$ cat src/rtl/noc_input_port.sv
// NoC router input port: per-VC flit FIFOs, per-VC packet FSM, XY routing, VA/SA requests.
// Optional macro IP_ERR_DETECT_EN enables the one-cycle err_o pulse on dropped flits.

package noc_params;
    localparam int MESH_SIZE_X      = 4;
    localparam int MESH_SIZE_Y      = 4;
    localparam int VC_NUM           = 4;
    localparam int VC_SIZE          = $clog2(VC_NUM);
    localparam int DEST_ADDR_SIZE_X = $clog2(MESH_SIZE_X);
    localparam int DEST_ADDR_SIZE_Y = $clog2(MESH_SIZE_Y);
    localparam int PAYLOAD_SIZE     = 16;

    typedef enum logic [2:0] {LOCAL, NORTH, SOUTH, WEST, EAST} port_t;
    typedef enum logic [1:0] {HEAD, BODY, TAIL, HEADTAIL} flit_label_t;

    typedef struct packed {
        flit_label_t                 flit_label;
        logic [VC_SIZE-1:0]          vc_id;
        logic [DEST_ADDR_SIZE_X-1:0] x_dest;
        logic [DEST_ADDR_SIZE_Y-1:0] y_dest;
        logic [PAYLOAD_SIZE-1:0]     data;
    } flit_t;
endpackage

module noc_input_port
    import noc_params::*;
#(
    parameter int BUFFER_SIZE = 8,
    parameter int X_CURRENT   = MESH_SIZE_X / 2,
    parameter int Y_CURRENT   = MESH_SIZE_Y / 2
) (
    input  logic                                   clk,
    input  logic                                   rst,
    input  flit_t                                  data_i,
    input  logic                                   valid_flit_i,
    input  logic [VC_NUM-1:0]                      va_valid_i,
    input  logic [VC_NUM-1:0][VC_SIZE-1:0]         va_new_vc_i,
    input  logic                                   sa_valid_i,
    input  logic [VC_SIZE-1:0]                     sa_sel_vc_i,
    output flit_t                                  xb_flit_o,
    output logic [VC_NUM-1:0]                      is_on_off_o,
    output logic [VC_NUM-1:0]                      is_allocatable_vc_o,
    output logic [VC_NUM-1:0]                      va_request_o,
    output logic [VC_NUM-1:0]                      sa_request_o,
    output logic [VC_NUM-1:0][VC_SIZE-1:0]         sa_downstream_vc_o,
    output port_t [VC_NUM-1:0]                     out_port_o,
    output logic [VC_NUM-1:0]                      is_full_o,
    output logic [VC_NUM-1:0]                      is_empty_o,
    output logic [VC_NUM-1:0]                      err_o
);
    localparam int PTR_W = $clog2(BUFFER_SIZE);
    localparam int CNT_W = PTR_W + 1;
    localparam logic [DEST_ADDR_SIZE_X-1:0] X_CUR = DEST_ADDR_SIZE_X'(X_CURRENT);
    localparam logic [DEST_ADDR_SIZE_Y-1:0] Y_CUR = DEST_ADDR_SIZE_Y'(Y_CURRENT);

    typedef enum logic [1:0] {IDLE, VA, ACTIVE} vc_state_t;

    flit_t             mem [VC_NUM][BUFFER_SIZE];
    logic [PTR_W-1:0]  rd_ptr [VC_NUM];
    logic [PTR_W-1:0]  wr_ptr [VC_NUM];
    logic [CNT_W-1:0]  count [VC_NUM];
    logic [VC_NUM-1:0] pkt_open;
    vc_state_t         state [VC_NUM];
    vc_state_t         state_next [VC_NUM];
    logic [VC_NUM-1:0] push;
    logic [VC_NUM-1:0] pop;
    port_t             route;
    logic [VC_SIZE-1:0] wr_vc;
    logic              wr_head;

    assign wr_vc   = data_i.vc_id;
    assign wr_head = (data_i.flit_label == HEAD) || (data_i.flit_label == HEADTAIL);

    always_comb begin
        route = LOCAL;
        if (data_i.x_dest > X_CUR)      route = EAST;
        else if (data_i.x_dest < X_CUR) route = WEST;
        else if (data_i.y_dest > Y_CUR) route = SOUTH;
        else if (data_i.y_dest < Y_CUR) route = NORTH;
    end

    always_comb begin
        pop = '0;
        for (int unsigned v = 0; v < VC_NUM; v++)
            pop[v] = sa_valid_i && (sa_sel_vc_i == VC_SIZE'(v)) &&
                     (count[v] != '0) && (state[v] == ACTIVE);
    end

    // A head is legal only with no open packet, body/tail only with one: legal == (head != open).
    always_comb begin
        push = '0;
        if (valid_flit_i && (wr_head != pkt_open[wr_vc]) &&
            ((count[wr_vc] != CNT_W'(BUFFER_SIZE)) || pop[wr_vc]))
            push[wr_vc] = 1'b1;
    end

    always_ff @(posedge clk) begin
        if (|push) mem[wr_vc][wr_ptr[wr_vc]] <= data_i;
    end

    always_ff @(posedge clk or negedge rst) begin
        if (!rst) begin
            for (int unsigned v = 0; v < VC_NUM; v++) begin
                rd_ptr[v]     <= '0;
                wr_ptr[v]     <= '0;
                count[v]      <= '0;
                out_port_o[v] <= LOCAL;
            end
            pkt_open <= '0;
        end else begin
            for (int unsigned v = 0; v < VC_NUM; v++) begin
                if (push[v]) wr_ptr[v] <= wr_ptr[v] + PTR_W'(1);
                if (pop[v])  rd_ptr[v] <= rd_ptr[v] + PTR_W'(1);
                count[v] <= count[v] + CNT_W'(push[v]) - CNT_W'(pop[v]);
            end
            if (|push) begin
                case (data_i.flit_label)
                    HEAD:          pkt_open[wr_vc] <= 1'b1;
                    TAIL, HEADTAIL: pkt_open[wr_vc] <= 1'b0;
                    default: ;
                endcase
                if (wr_head) out_port_o[wr_vc] <= route;
            end
        end
    end

    always_ff @(posedge clk or negedge rst) begin
        if (!rst) begin
            for (int unsigned v = 0; v < VC_NUM; v++) state[v] <= IDLE;
            sa_downstream_vc_o <= '0;
        end else begin
            for (int unsigned v = 0; v < VC_NUM; v++) begin
                state[v] <= state_next[v];
                if ((state[v] == VA) && va_valid_i[v]) sa_downstream_vc_o[v] <= va_new_vc_i[v];
            end
        end
    end

    always_comb begin
        va_request_o        = '0;
        sa_request_o        = '0;
        is_allocatable_vc_o = '0;
        for (int unsigned v = 0; v < VC_NUM; v++) begin
            state_next[v] = state[v];
            case (state[v])
                IDLE: begin
                    is_allocatable_vc_o[v] = (count[v] == '0);
                    if ((count[v] != '0) && ((mem[v][rd_ptr[v]].flit_label == HEAD) ||
                                             (mem[v][rd_ptr[v]].flit_label == HEADTAIL)))
                        state_next[v] = VA;
                end
                VA: begin
                    va_request_o[v] = 1'b1;
                    if (va_valid_i[v]) state_next[v] = ACTIVE;
                end
                ACTIVE: begin
                    sa_request_o[v] = (count[v] != '0);
                    if (pop[v] && ((mem[v][rd_ptr[v]].flit_label == TAIL) ||
                                   (mem[v][rd_ptr[v]].flit_label == HEADTAIL)))
                        state_next[v] = IDLE;
                end
                default: state_next[v] = IDLE;
            endcase
        end
    end

    always_comb begin
        for (int unsigned v = 0; v < VC_NUM; v++) begin
            is_empty_o[v]  = (count[v] == '0);
            is_full_o[v]   = (count[v] == CNT_W'(BUFFER_SIZE));
            is_on_off_o[v] = (count[v] < CNT_W'(BUFFER_SIZE - 1));
        end
    end

    always_comb begin
        xb_flit_o       = mem[sa_sel_vc_i][rd_ptr[sa_sel_vc_i]];
        xb_flit_o.vc_id = sa_downstream_vc_o[sa_sel_vc_i];
    end

`ifdef IP_ERR_DETECT_EN
    logic [VC_NUM-1:0] err_next;

    always_comb begin
        err_next = '0;
        if (valid_flit_i && !push[wr_vc]) err_next[wr_vc] = 1'b1;
    end

    always_ff @(posedge clk or negedge rst) begin
        if (!rst) err_o <= '0;
        else      err_o <= err_next;
    end
`else
    assign err_o = '0;
`endif

endmodule

$ cat config.mk
export PLATFORM = ihp-sg13g2
export DESIGN_NAME = noc_input_port
export DESIGN_NICKNAME = d
export VERILOG_FILES = /design/src/rtl/noc_input_port.sv
export SDC_FILE = /design/constraint.sdc
export NUM_CORES = 1
export LEC_CHECK = 0
export CAP_MARGIN = 30
export CORE_MARGIN = 18
export CORE_UTILIZATION = 62
export CTS_CLUSTER_DIAMETER = 150
export CTS_CLUSTER_SIZE = 7
export DETAILED_ROUTE_END_ITERATION = 12
export DONT_BUFFER_PORTS = 1
export PLACE_DENSITY_LB_ADDON = 0.08
export SYNTH_ARGS = -nofsm -noshare
export SYNTH_HDL_FRONTEND = slang
export SYNTH_SLANG_ARGS = --single-unit
$ cat constraint.sdc
create_clock -name clk -period 2 [get_ports clk]
set_input_delay 0.1 -clock clk [delete_from_list [all_inputs] [get_ports clk]]
set_output_delay 0.1 -clock clk [all_outputs]
set_load 0.1 [all_outputs]
Yosys cells after proc, flatten, opt, wreduce, memory -nomap -nowiden

Memories as Yosys holds them, arrays and structs flattened.
Cells that the tools add are included.

$add $sub $neg: 16
Order comparisons: 20
Equality and inequality tests: 39
Muxes and demuxes: 73
Bitwise gates (word level): 11
Reduce and logical (&&, ||, !) cells: 65

Operators with widths:

| kind                | number |
|---|---|
| $bmux 24 s3         | 5 |
| $mux 24             | 11 |
| $mux 192            | 1 |
| $demux 24 s3        | 1 |
| $eq 2x2->1 const B  | 16 |
| $mux 2              | 15 |
| $logic_and 1x1->1   | 28 |
| $add 3x1->3 const B | 8 |
| $ge 4x4->1 const B  | 6 |
| $not 3->4           | 6 |
| $pmux 2 s3          | 4 |
| $logic_not 2->1     | 10 |
| $mux 3              | 6 |
| $mux 1              | 17 |
| $add 4x1->4         | 4 |
| $eq 4x4->1 const B  | 4 |
| $logic_not 4->1     | 4 |
| $lt 4x3->1 const B  | 4 |
| $ne 2x2->1 const B  | 8 |
| $reduce_bool 4->1   | 4 |
| $sub 4x1->4         | 4 |
| $bmux 3 s2          | 2 |
| $bwmux 12           | 1 |
| $mux 4              | 3 |
| 26 further kinds    | 52 |

Register bits after elaboration: 72
RAM bits: 768
Output and inout bits: 72
Word-level logic and storage cells: 250
Memories kept: 1

Memories:

| memory | depth | bits a word | read ports | clocked after Yosys merged registers in | write ports | RTL line | RTL |
|---|---|---|---|---|---|---|---|
| mem    | 4     | 192         | 5          | 0                                       | 1           | 58       | `flit_t mem [VC_NUM][BUFFER_SIZE];` |

Logic depth before layout (Yosys ltp)

Gate-level depths: netlist of run 1.

Depth after elaboration: 12
Mapped depth: 13

Worst setup path after synthesis of run 1

Ideal clock, no wire load.

Path type: reg-to-reg
Start: reg count[11] in the netlist's numbering
End: reg count[10] in the netlist's numbering
Data arrival time: 2.367 ns
Required time: 1.878 ns
Setup slack: -0.489 ns
Cell stages (with the launch flop): 10
Clock period less this slack: 2.489 ns
Cells stage by stage: dfrbpq_1 -> buf_8 -> nor4_2 -> nor2_1 -> and3_1 -> buf_1 -> buf_1 -> nor2_1 -> a22oi_1 -> xnor2_1

Word-level cells in the longest chain between the ends: 10

Ends and longest elaborated chain:

| item                             | RTL line | RTL |
|---|---|---|
| start: declaration               | 61       | `logic [CNT_W-1:0] count [VC_NUM];` |
| start signal: indexed assignment | 114      | `count[v] <= count[v] + CNT_W'(push[v]) - CNT_W'(pop[v]);` |
| $reduce_bool 4->1                | 86       | `(count[v] != '0) && (state[v] == ACTIVE);` |
| $logic_and 1x1->1                | 85       | `pop[v] = sa_valid_i && (sa_sel_vc_i == VC_SIZE'(v)) &&` |
| $logic_and 1x1->1                | 86       |  |
| $bmux 1 s2                       | 93       | `((count[wr_vc] != CNT_W'(BUFFER_SIZE)) \|\| pop[wr_vc]))` |
| $mux 1 (not written as such)     | 93       |  |
| $logic_or 1x1->1                 | 93       |  |
| $logic_and 1x1->1                | 92       | `if (valid_flit_i && (wr_head != pkt_open[wr_vc]) &&` |
| $mux 4                           | 92       |  |
| $add 4x1->4                      | 114      |  |
| $sub 4x1->4 *                    | 114      |  |

Every way passes the cells marked *; elsewhere a longest branch is shown, timed or not. The select of a mux whose other input is x is not followed.
A chain may end at the register's enable or synchronous reset.

Worst setup path after layout of run 1

Start: reg pkt_open[1]
End: mem mem[2][180] in the netlist's numbering

Word-level cells in the longest chain between the ends: 9

Ends and longest elaborated chain:

| item                             | RTL line | RTL |
|---|---|---|
| start: declaration               | 62       | `logic [VC_NUM-1:0] pkt_open;` |
| start signal: assignment         | 109      | `pkt_open <= '0;` |
| start signal: indexed assignment | 118      | `HEAD: pkt_open[wr_vc] <= 1'b1;` |
| start signal: indexed assignment | 119      | `TAIL, HEADTAIL: pkt_open[wr_vc] <= 1'b0;` |
| $bmux 1 s2                       | 92       |  |
| $mux 1 (not written as such)     | 92       |  |
| $ne 1x1->1                       | 92       |  |
| $logic_and 1x1->1 (2 in series)  | 92       |  |
| $mux 4                           | 92       |  |
| $reduce_or 4->1                  | 98       | `if (\|push) mem[wr_vc][wr_ptr[wr_vc]] <= data_i;` |
| $mux 1                           | 98       |  |
| $mux 192 (not written as such)   | 98       |  |
| end: declaration                 | 58       |  |

Every way passes these cells. The select of a mux whose other input is x is not followed.

==> results by group, run 1 <==
Outcome
  – Outcome: finished, violations left
  – Failing checks: fanout limit

Clock tree
  – Clk root buf: buf_16
  – CTS sink cnt: 776
  – Clk slew on worst S/H paths: 20 ps
  – Total CTS buffers: ~130
  – CTS tree: done
  – H-tree depth: 4
  – Max clock buf depth: 3
  – Skew-Pair Late Insertion Delay: 350 ps

Synth
  – Count of cell types in the netlist: 46
  – Area of the mapped netlist: 0.07041 mm²
  – Post-synth top area share: 53.99%
  – Top FF cell, synth: dfrbpq_1
  – Post-synthesis sequential area ratio: between 50% and 60%
  – Top cells by count, synth: dfrbpq_1 (776), mux2_1 (752), mux4_1 (246)
  – Top post-synthesis cells by area: dfrbpq_1 (54%), mux2_1 (19%), mux4_1 (13%)
  – Syn Inst Count: 2433
  – Mean Syn Cell Area: 28.94 µm²
  – Largest area contributor in the netlist: dfrbpq_1
  – Synth warn: 1
  – Most frequent cell after synthesis: dfrbpq_1
  – Post-synthesis register bit count: 776

Floorplan
  – N_taps: 0
  – Die area: 0.1391 mm²
  – Die H: 373.0 µm
  – Core Rows: 88
  – IO Count: approximately 110
  – CORE AREA: 0.1119 mm²
  – Die width: about 370 µm
  – Starting density of the core: 62.91%

Detailed routing
  – Drt first pass iters: 5
  – Final routed DRC violation total: 0
  – DR WL/cell: roughly 39 µm
  – ANT nets after route: 0
  – Final WL: 132200 µm
  – Vias/cell: ~6.4
  – Iter 0 DRT Violations: 1039
  – Vias: 21480

Power and ir drop
  – Sequential share of power: between 50% and 60%
  – Sw frac: 22.68%
  – NetSw: 13630 µW
  – Clock share of power: 23.4%
  – Pwr/cell area: 744.1 mW/mm²
  – Pleak: 2.620 µW
  – Comb pwr share: 22.5%
  – Int Pwr: between 40000 and 50000 µW
  – VDD IR max: 12.36 mV

Final layout
  – Area grow syn2layout: 14.71%
  – NumNets Final: 3392
  – Fillers: 4249
  – Ratio of cells with drive above 1 in the final layout: 10.72%

Setup path
  – Startpoint types: flip-flop
  – Required @ worst endpoint: about 2200 ps
  – Crit end category: flip-flop
  – Most common cell on crit path: buf_8
  – CP Data Arrival Time: 2170 ps
  – CP max FO: 8
  – Slowest CP cell: dlygate4sd3_1
  – Critical path type: flip-flop to flip-flop
  – Max stage delay on crit path: 370 ps
  – Crit-path cells: mux4_1 > xor2_1 > and2_2 > buf_4 > nand3_1 > nor2_2 > buf_8 > buf_16 > buf_8 > mux2_1 > dlygate4sd3_1

Timing
  – Slew Limit Fails: 0
  – Slew @ Worst Pin: between 700 and 800 ps
  – Final Hold Fails: 0
  – PnR worst setup slack: 62.06 ps
  – Slew headroom: roughly 70%
  – Max-fanout violation count: 4
  – RSZ-0062 raised after global routing: true
  – Setup violators final: 0
  – Final Hold Slack: 37.34 ps
  – Period utilization: between 90% and 100%
  – Max Clock Skew: 8.368 ps
  – Max Fclk: 516.0 MHz
  – Period minus WS final: 1938 ps

Place
  – Detailed Place HPWL: about 86000 µm
  – Pre-CTS setup slack: -102.4 ps
  – IO Port Bufs: 0
  – Routability congestion estimate: 0.4818

GRT
  – GRT Util Overall: between 10% and 20%
  – Remaining global-route overflow: 0
  – Initial antenna violation count: 2
  – First-pass GRT wire length: 187100 µm
  – Vias in the first global route: roughly 23000
  – Largest net degree at the start of global routing: roughly 190

Job
  – Max-Cap Viols: 0

Worst hold path
  – Worst hold-check path type: input port to flip-flop
-- worst max-delay path, delay by kind of cell, from the launching register on --
family	cells	cell delay [ps]
flip-flops	1	210
XOR/XNOR	1	130
AND/OR/NAND/NOR	3	350
buffers and inverters	5	770
multiplexers	2	350
-- final cells by class --
cell class | instances | area (µm²) | area share (%)
inverter | 20 | 116.1 | 0.1438
clock buffer | 129 | 5851 | 7.245
clock inverter | 1 | 5.443 | 0.006739
tie | 708 | 5138 | 6.362
sequential | 776 | 38020 | 47.08
antenna | 1 | 5.443 | 0.006739
timing repair buffer | 407 | 5227 | 6.472
multi-input combinational | 1309 | 26400 | 32.69
-- path summary, 6_finish.rpt --
path	cells after the start	to	start	slack, ps
setup / recovery	11	mem[2][180]	pkt_open[1]	60
hold reg to reg	1	state[4]	state[5]	290
setup reg to reg	11	mem[2][180]	pkt_open[1]	60
min in group asynchronous	2	sa_downstream_vc_o[7]	rst	580
hold / removal	4	wr_ptr[10]	data_i[20]	40
max in group asynchronous	4	wr_ptr[5]	rst	850
-- per-layer routing --
metal	routed length (µm)	up-vias	track usage, %
Metal1	-	10860	-
Metal2	70080	10350	28.35
Metal3	60280	262	19.40
Metal4	1843	4	0.1149
Metal5	15	-	0
-- power groups by stage --
stage	combinational [µW]	clock, µW	sequential (µW)
detailed placement	12700	0	32700
finish	13500	14100	32500
floorplan	11000	0	31500
global route	14400	14600	33000
CTS	13200	14100	32500
global placement	12600	0	32400
-- stage by stage --
| step | power [µW] | cells | utilization [%] | instance area (µm²) | TNS, ps |
|---|---|---|---|---|---|
| global placement | 44970 | 3030 | 64.88 | 72620 | -931.9 |
| detailed placement | 45390 | 3030 | 64.88 | 72620 | -3906 |
| CTS | 59750 | 3216 | 70.97 | 79440 | 0 |
| floorplan | 42440 | 3139 | - | 75850 | -110990 |
| global route | 61970 | 3350 | 72.16 | 80760 | -7136 |
| finish | 60100 | 3351 | 72.16 | 80770 | 0 |
-- registers in the layout, indices dropped and copies added, names as in the netlist --
| register | count |
|---|---|
| count | 16 |
| pkt_open | 4 |
| sa_downstream_vc_o | 8 |
| mem | 704 |
| wr_ptr | 12 |
| out_port_o | 12 |
| rd_ptr | 12 |
| state | 8 |
-- kinds of logic (layout without fill, tap and decap cells) --
kind of cell | count (synthesis) | after routing | share of synthesized area [%]
compound gates | 32 | 32 | 0.4427
xor+xnor | 46 | 46 | 0.9483
buf+inv | 346 | 557 | 8.669
flops | 776 | 776 | 53.99
mux | 1001 | 1001 | 32.78
other cells | 2 | 709 | 0.02062
simple gates | 230 | 230 | 3.152
-- placed cells by master (no fill, tap or decap), types with 3 or more instances in the layout --
master           n
tielo            4
nor2_1          22
nand3_1         47
dfrbpq_2         4
buf_8           68
nor2b_1         19
nand2_1         25
a21oi_1          7
or2_2            3
buf_16         139
mux2_2          16
nor4_2           7
mux2_1         739
dfrbpq_1       772
dlygate4sd3_1   50
nor2_2          30
mux4_1         246
nand2b_1        10
xnor2_1         34
a22oi_1          9
nor3_2           9
inv_1           19
xor2_1          12
nor3_1           7
and3_1           3
buf_4           37
and2_1          19
buf_1          209
tiehi          704
nand3b_1         4
buf_2           33
o21ai_1         14
nand4_1          5
nor4_1           5
-- what timing repair did --
item                                    4_1_cts  5_1_grt
endpoints found under the hold margin       811       94
pin swaps                                     2       10
cloned                                        0        0
hold buffers                                 47        3
endpoints found under the setup margin      150      263
resized for setup                             4       31
setup buffers                                 9       20
Power figures use the tool's default switching activity.
==> inputs of run 2 (changes only) <==
--- a/config.mk
+++ b/config.mk
@@ -7,7 +7,7 @@
 export LEC_CHECK = 0
 export CAP_MARGIN = 30
 export CORE_MARGIN = 18
-export CORE_UTILIZATION = 62
+export CORE_UTILIZATION = 35
 export CTS_CLUSTER_DIAMETER = 150
 export CTS_CLUSTER_SIZE = 7
 export DETAILED_ROUTE_END_ITERATION = 12
==> results by group, run 2 (same netlist as run 1, synthesis figures left out) <==
Outcome
  – Outcome: finished, violations left
  – Failing checks: fanout limit

Floorplan
  – Die area: 0.2348 mm² (+69%)
  – CORE AREA: 0.1998 mm² (+78%)
  – Starting density of the core: 35.25% (-28 points)
  – Core Rows: 118 (+34%)
  – IO Count: 114 (unchanged)
  – Die H: 484.5 µm (+30%)
  – N_taps: 0 (unchanged)
  – Die width: 484.5 µm (+30%)

Setup path
  – CP Data Arrival Time: 2150 ps (-20 ps)
  – Most common cell on crit path: buf_1
  – Startpoint types: flip-flop
  – Required @ worst endpoint: 2250 ps (+20 ps)
  – Slowest CP cell: dlygate4sd3_1
  – Max stage delay on crit path: 400 ps (+30 ps)
  – Critical path type: flip-flop to flip-flop
  – Buffers & Inverters on Critical Path: 3 (-2)
  – Crit-path cells: mux4_1 > xor2_1 > buf_1 > nand3_1 > nor2_1 > buf_1 > a22oi_1 > dlygate4sd3_1
  – Crit end category: flip-flop
  – CP top delay family: buffers and inverters
  – CP max FO: 6 (-2)

Detailed routing
  – Final routed DRC violation total: 0 (unchanged)
  – Vias: 21360 (-0.55%)
  – Wire length on Metal2: 80300 µm (+15%)
  – Iter 0 DRT Violations: 727 (-30%)
  – DR WL/cell: 44.34 µm (+12%)
  – Vias/cell: 6.208 (-3.1%)
  – Metal3 WL: 71120 µm (+18%)
  – Drt first pass iters: 5 (unchanged)
  – ANT nets after route: 0 (unchanged)
  – Routed wl Metal4: 1088 µm (-41%)
  – Final WL: 152500 µm (+15%)

Place
  – Detailed Place HPWL: 99820 µm (+16%)
  – Pre-CTS setup slack: -336.0 ps (-233.7 ps)
  – IO Port Bufs: 0 (unchanged)
  – Routability congestion estimate: 0.4888 (+1.5%)
  – Area after DPL: 0.07525 mm² (+3.6%)

Power and ir drop
  – Pwr/cell area: 725.9 mW/mm² (-2.4%)
  – VDD IR max: 10.50 mV (-15%)
  – Pleak: 7.949 µW (+200%)
  – Power, Total: 60390 µW (+0.48%)

Worst hold path
  – Worst hold-check path type: input port to flip-flop

Timing
  – RSZ-0062 raised after global routing: true
  – Final Hold Fails: 0 (unchanged)
  – Period utilization: 95.13% (-1.8 points)
  – Period minus WS final: 1903 ps (-35.30 ps)
  – Slew @ Worst Pin: 620.4 ps (-157.8 ps)
  – Slew Limit Fails: 0 (unchanged)
  – Max Fclk: 525.6 MHz (+1.9%)
  – PnR worst setup slack: 97.35 ps (+35.30 ps)
  – Max Clock Skew: 13.52 ps (+5.152 ps)
  – Sum Neg Setup Slack: 0 ps (unchanged)
  – Slew headroom: 75.26% (+6.3 points)
  – Max-fanout violation count: 1 (-3)
  – Setup violators final: 0 (unchanged)

Final layout
  – Commonest cells after routing, fill and taps aside: dfrbpq_1 (776), mux2_1 (738), tiehi (704), mux4_1 (246), buf_1 (234)
  – Design Area, Final: 0.08319 mm² (+3.0%)
  – Fillers: 11360 (+170%)
  – Largest register FFs: 704 (unchanged)
  – Area of the multi-input gates: 0.02639 mm² (about the same)
  – Area grow syn2layout: 18.15%
  – Storage element area: 0.03802 mm² (about the same)
  – NumNets Final: 3476 (+2.5%)
  – Ratio of cells with drive above 1 in the final layout: 11.97% (+1.2 points)
  – Most common cell after layout, fill and taps aside: dfrbpq_1

Clock tree
  – CTS tree: done
  – H-tree depth: 4 (unchanged)
  – CTS sink cnt: 776 (unchanged)
  – Skew-Pair Late Insertion Delay: 370 ps (+20 ps)
  – Total CTS buffers: 129 (+0.78%)
  – Max clock buf depth: 3 (unchanged)
  – Clk root buf: buf_16
  – Clk slew on worst S/H paths: 30 ps (about the same)

GRT
  – GRT Util Overall: 7.996% (-3.8 points)
  – Vias in the first global route: 23350 (+1.3%)
  – Largest net degree at the start of global routing: 188 (unchanged)
  – Initial antenna violation count: 7 (+5)
  – Remaining global-route overflow: 0 (unchanged)
  – First-pass GRT wire length: 208800 µm (+12%)

Job
  – Max-Cap Viols: 0 (unchanged)
==> run 2: path summary, 6_finish.rpt <==
| check | startpoint | cells past startpoint | slack, ps | to |
|---|---|---|---|---|
| worst max register to register | pkt_open[2] | 8 | 100 | pkt_open[0] |
| max in group asynchronous | rst | 5 | 820 | out_port_o[0] |
| worst min-delay path | data_i[20] | 4 | 120 | out_port_o[8] |
| worst min register to register | state[5] | 1 | 290 | state[4] |
| worst max-delay path | pkt_open[2] | 8 | 100 | pkt_open[0] |
| min in group asynchronous | rst | 2 | 440 | wr_ptr[8] |
==> run 2: per-layer routing <==
layer	GRT usage [%]	share of wire (%)
Metal4	0.06702	0.71
Metal5	0.007163	0.0092
Metal3	13.58	47
Metal2	18.80	53
==> run 2: where the power goes <==
group	internal, µW	switching (µW)
combinational	7740	5850
clock	9390	4910
sequential	29400	3100
==> run 2: cell type report <==
type                            instances  share of cell area, %
Antenna cell                            5                0.03272
Sequential cell                       776                  45.70
Clock inverter                          2                0.01963
Clock buffer                          130                  7.062
Multi-Input combinational cell       1309                  31.73
Tie cell                              708                  6.177
Inverter                               20                 0.1396
Timing Repair Buffer                  490                  9.147
==> run 2: stage by stage <==
step                      hold WS, ps  std cells  util (%)
after CTS                       25.61       3302     41.12
after floorplan                 197.0       3139         -
final                           124.5       3440     41.65
after global placement          222.4       3113     37.67
after detailed placement        232.7       3113     37.67
after global routing            51.56       3440     41.65
==> run 2: worst register-to-register path, stage by stage (launching register included) <==
cell and delay, ps:
dfrbpq_1 220, mux4_1 190, xor2_1 140, buf_1 120, nand3_1 310, nor2_1 150
buf_1 160, a22oi_1 90, dlygate4sd3_1 400
==> run 2: repair_timing <==
action	4_1_cts	5_1_grt
hold buffers	53	0
setup buffers	4	1
endpoints found under the setup margin	136	357
gates resized for setup	13	11
endpoints found under the hold margin	817	0
pin swaps	2	1
==> inputs of run 3 (changes only) <==
--- a/config.mk
+++ b/config.mk
@@ -12,7 +12,7 @@
 export CTS_CLUSTER_SIZE = 7
 export DETAILED_ROUTE_END_ITERATION = 12
 export DONT_BUFFER_PORTS = 1
-export PLACE_DENSITY_LB_ADDON = 0.08
+export PLACE_DENSITY_LB_ADDON = 0.1
 export SYNTH_ARGS = -nofsm -noshare
 export SYNTH_HDL_FRONTEND = slang
 export SYNTH_SLANG_ARGS = --single-unit
==> constraint.sdc (replaced) <==
create_clock -name clk -period 2 [get_ports clk]
set_input_delay 0.1 -clock clk [delete_from_list [all_inputs] [get_ports clk]]
set_output_delay 0.1 -clock clk [all_outputs]
set_load 0.01 [all_outputs]
==> results by group, run 3 (same netlist as run 1, synthesis figures left out) <==
Outcome
  – Outcome: finished, violations left
  – Failing checks: fanout limit

Place
  – Routability congestion estimate: 0.4927 (+0.80%)
  – Detailed Place HPWL: 97760 µm (-2.1%)
  – Placed insts: 3070 (-1.4%)
  – Pre-CTS setup slack: -262.9 ps (+73.13 ps)
  – IO Port Bufs: 0 (unchanged)

Detailed routing
  – Iter 0 DRT Violations: 860 (+18%)
  – ANT nets after route: 0 (unchanged)
  – Drt first pass iters: 5 (unchanged)
  – Vias/cell: 6.219 (+0.18%)
  – DR WL/cell: 43.89 µm (-1.0%)
  – Final WL: 149300 µm (-2.1%)
  – Vias: 21150 (-0.96%)
  – Final routed DRC violation total: 0 (unchanged)

Power and ir drop
  – Pleak: 7.980 µW (+0.39%)
  – VDD IR max: 8.404 mV (-20%)
  – Pwr/cell area: 696.6 mW/mm² (-4.0%)

Timing
  – Max Clock Skew: 14.80 ps (+1.284 ps)
  – Setup violators final: 0 (unchanged)
  – PnR worst setup slack: 173.3 ps (+75.97 ps)
  – Slew Limit Fails: 0 (unchanged)
  – Sum Neg Setup Slack: 0 ps (unchanged)
  – Max Fclk: 547.4 MHz (+4.2%)
  – RSZ-0062 raised after global routing: true
  – Final Hold Slack: 104.9 ps (-19.54 ps)
  – Slew headroom: 74.32% (-0.94 points)
  – Slew @ Worst Pin: 643.9 ps (+23.54 ps)
  – Max-fanout violation count: 2 (+1)
  – Period minus WS final: 1827 ps (-75.97 ps)
  – Period utilization: 91.33% (-3.8 points)
  – Final Hold Fails: 0 (unchanged)

GRT
  – First-pass GRT wire length: 204300 µm (-2.2%)
  – GRT Util Overall: 7.820% (-0.18 points)
  – Remaining global-route overflow: 0 (unchanged)
  – Largest net degree at the start of global routing: 188 (unchanged)
  – Vias in the first global route: 22870 (-2.1%)
  – Initial antenna violation count: 3 (-4)

Final layout
  – Fillers: 11280 (-0.70%)
  – Final core utilization: 41.57% (-0.080 points)
  – Storage element area: 0.03802 mm² (unchanged)
  – Most common cell after layout, fill and taps aside: dfrbpq_1
  – NumNets Final: 3439 (-1.1%)
  – Area of the multi-input gates: 0.02634 mm² (-0.19%)
  – Area grow syn2layout: 17.93%
  – Commonest cells after routing, fill and taps aside: dfrbpq_1 (776), mux2_1 (730), tiehi (704), mux4_1 (246), buf_1 (213)
  – Largest register FFs: 704 (unchanged)
  – Ratio of cells with drive above 1 in the final layout: 11.63% (-0.34 points)
  – Final non-filler cell total: 3401 (-1.1%)

Clock tree
  – Skew-Pair Late Insertion Delay: 370 ps (about the same)
  – Clk root buf: buf_16
  – Total CTS buffers: 128 (-0.78%)
  – CTS tree: done
  – Max clock buf depth: 3 (unchanged)
  – H-tree depth: 4 (unchanged)
  – Clk slew on worst S/H paths: 20 ps (about the same)
  – CTS sink cnt: 776 (unchanged)

Setup path
  – CP top delay family: simple AND/OR/NAND/NOR gates
  – Critical path type: flip-flop to flip-flop
  – Crit end category: flip-flop
  – Most common cell on crit path: buf_8
  – Buffers & Inverters on Critical Path: 5 (+2)
  – Slowest CP cell: nor3_2
  – Startpoint types: flip-flop
  – Required @ worst endpoint: 2230 ps (-20 ps)
  – Crit-path cells: buf_1 > nor4_2 > or3_1 > a21oi_2 > nor3_2 > buf_8 > buf_4 > nor2_2 > buf_8 > buf_16 > mux2_1
  – CP max FO: 8 (+2)
  – CP Data Arrival Time: 2060 ps (-90 ps)
  – Max stage delay on crit path: 220 ps (-180 ps)

Floorplan
  – Die area: 0.2348 mm² (unchanged)
  – N_taps: 0 (unchanged)
  – CORE AREA: 0.1998 mm² (unchanged)
  – Core Rows: 118 (unchanged)
  – Die width: 484.5 µm (unchanged)
  – IO Count: 114 (unchanged)
  – Starting density of the core: 35.25% (unchanged)
  – Die H: 484.5 µm (unchanged)

Worst hold path
  – Worst hold-check path type: input port to flip-flop

Job
  – Max-Cap Viols: 0 (unchanged)
-- run 3: power breakdown --
group / internal (µW) / switching [µW] / total (µW)
Combinational: 7600 / 4090 / 11700
Clock: 9350 / 4900 / 14300
Sequential: 29400 / 2500 / 31900
Total: 46300 / 11500 / 57800
-- run 3: repair_timing --
item | CTS | global route
pin swaps | 1 | 0
endpoints found under the setup margin | 28 | 638
endpoints found under the hold margin | 822 | 4
resized for setup | 3 | 56
hold buffers | 49 | 1
setup buffers | 5 | 11
-- run 3: metrics by stage --
stage | total power [µW] | instance area (µm²)
after floorplan | 39970 | 75530
after global placement | 42630 | 74710
after detailed placement | 42900 | 74710
after CTS | 57640 | 81460
after global routing | 60050 | 83030
final | 57840 | 83030
-- run 3: layout make-up --
class | count | area share [%]
Inverter | 20 | 0.1399
Clock inverter | 1 | 0.006556
Multi-Input combinational cell | 1309 | 31.73
Timing Repair Buffer | 454 | 9.080
Clock buffer | 129 | 7.047
Tie cell | 708 | 6.189
Antenna cell | 4 | 0.02622
Sequential cell | 776 | 45.78
-- run 3: path summary, 6_finish.rpt --
path	start	to	slack, ps	cells past startpoint
max in group asynchronous	rst	out_port_o[3]	820	5
max reg2reg	count[8]	mem[1][174]	170	11
max	count[8]	mem[1][174]	170	11
min	sa_sel_vc_i[0]	count[8]	100	3
min in group asynchronous	rst	wr_ptr[3]	320	1
min reg2reg	state[5]	state[4]	280	1
-- run 3: tightest hold or removal path, cell delays in order --
cell     delay (ps)
and3_1          170
xor2_1          120
xnor2_1          50
-- run 3: layer usage --
metal / GRT usage [%] / part of all wire [%] / wire length, µm
Metal2: 18.44 / 53 / 78470
Metal3: 13.29 / 47 / 70030
Metal4: 0.003528 / 0.51 / 765
Metal5: 0 / 0.0094 / 14
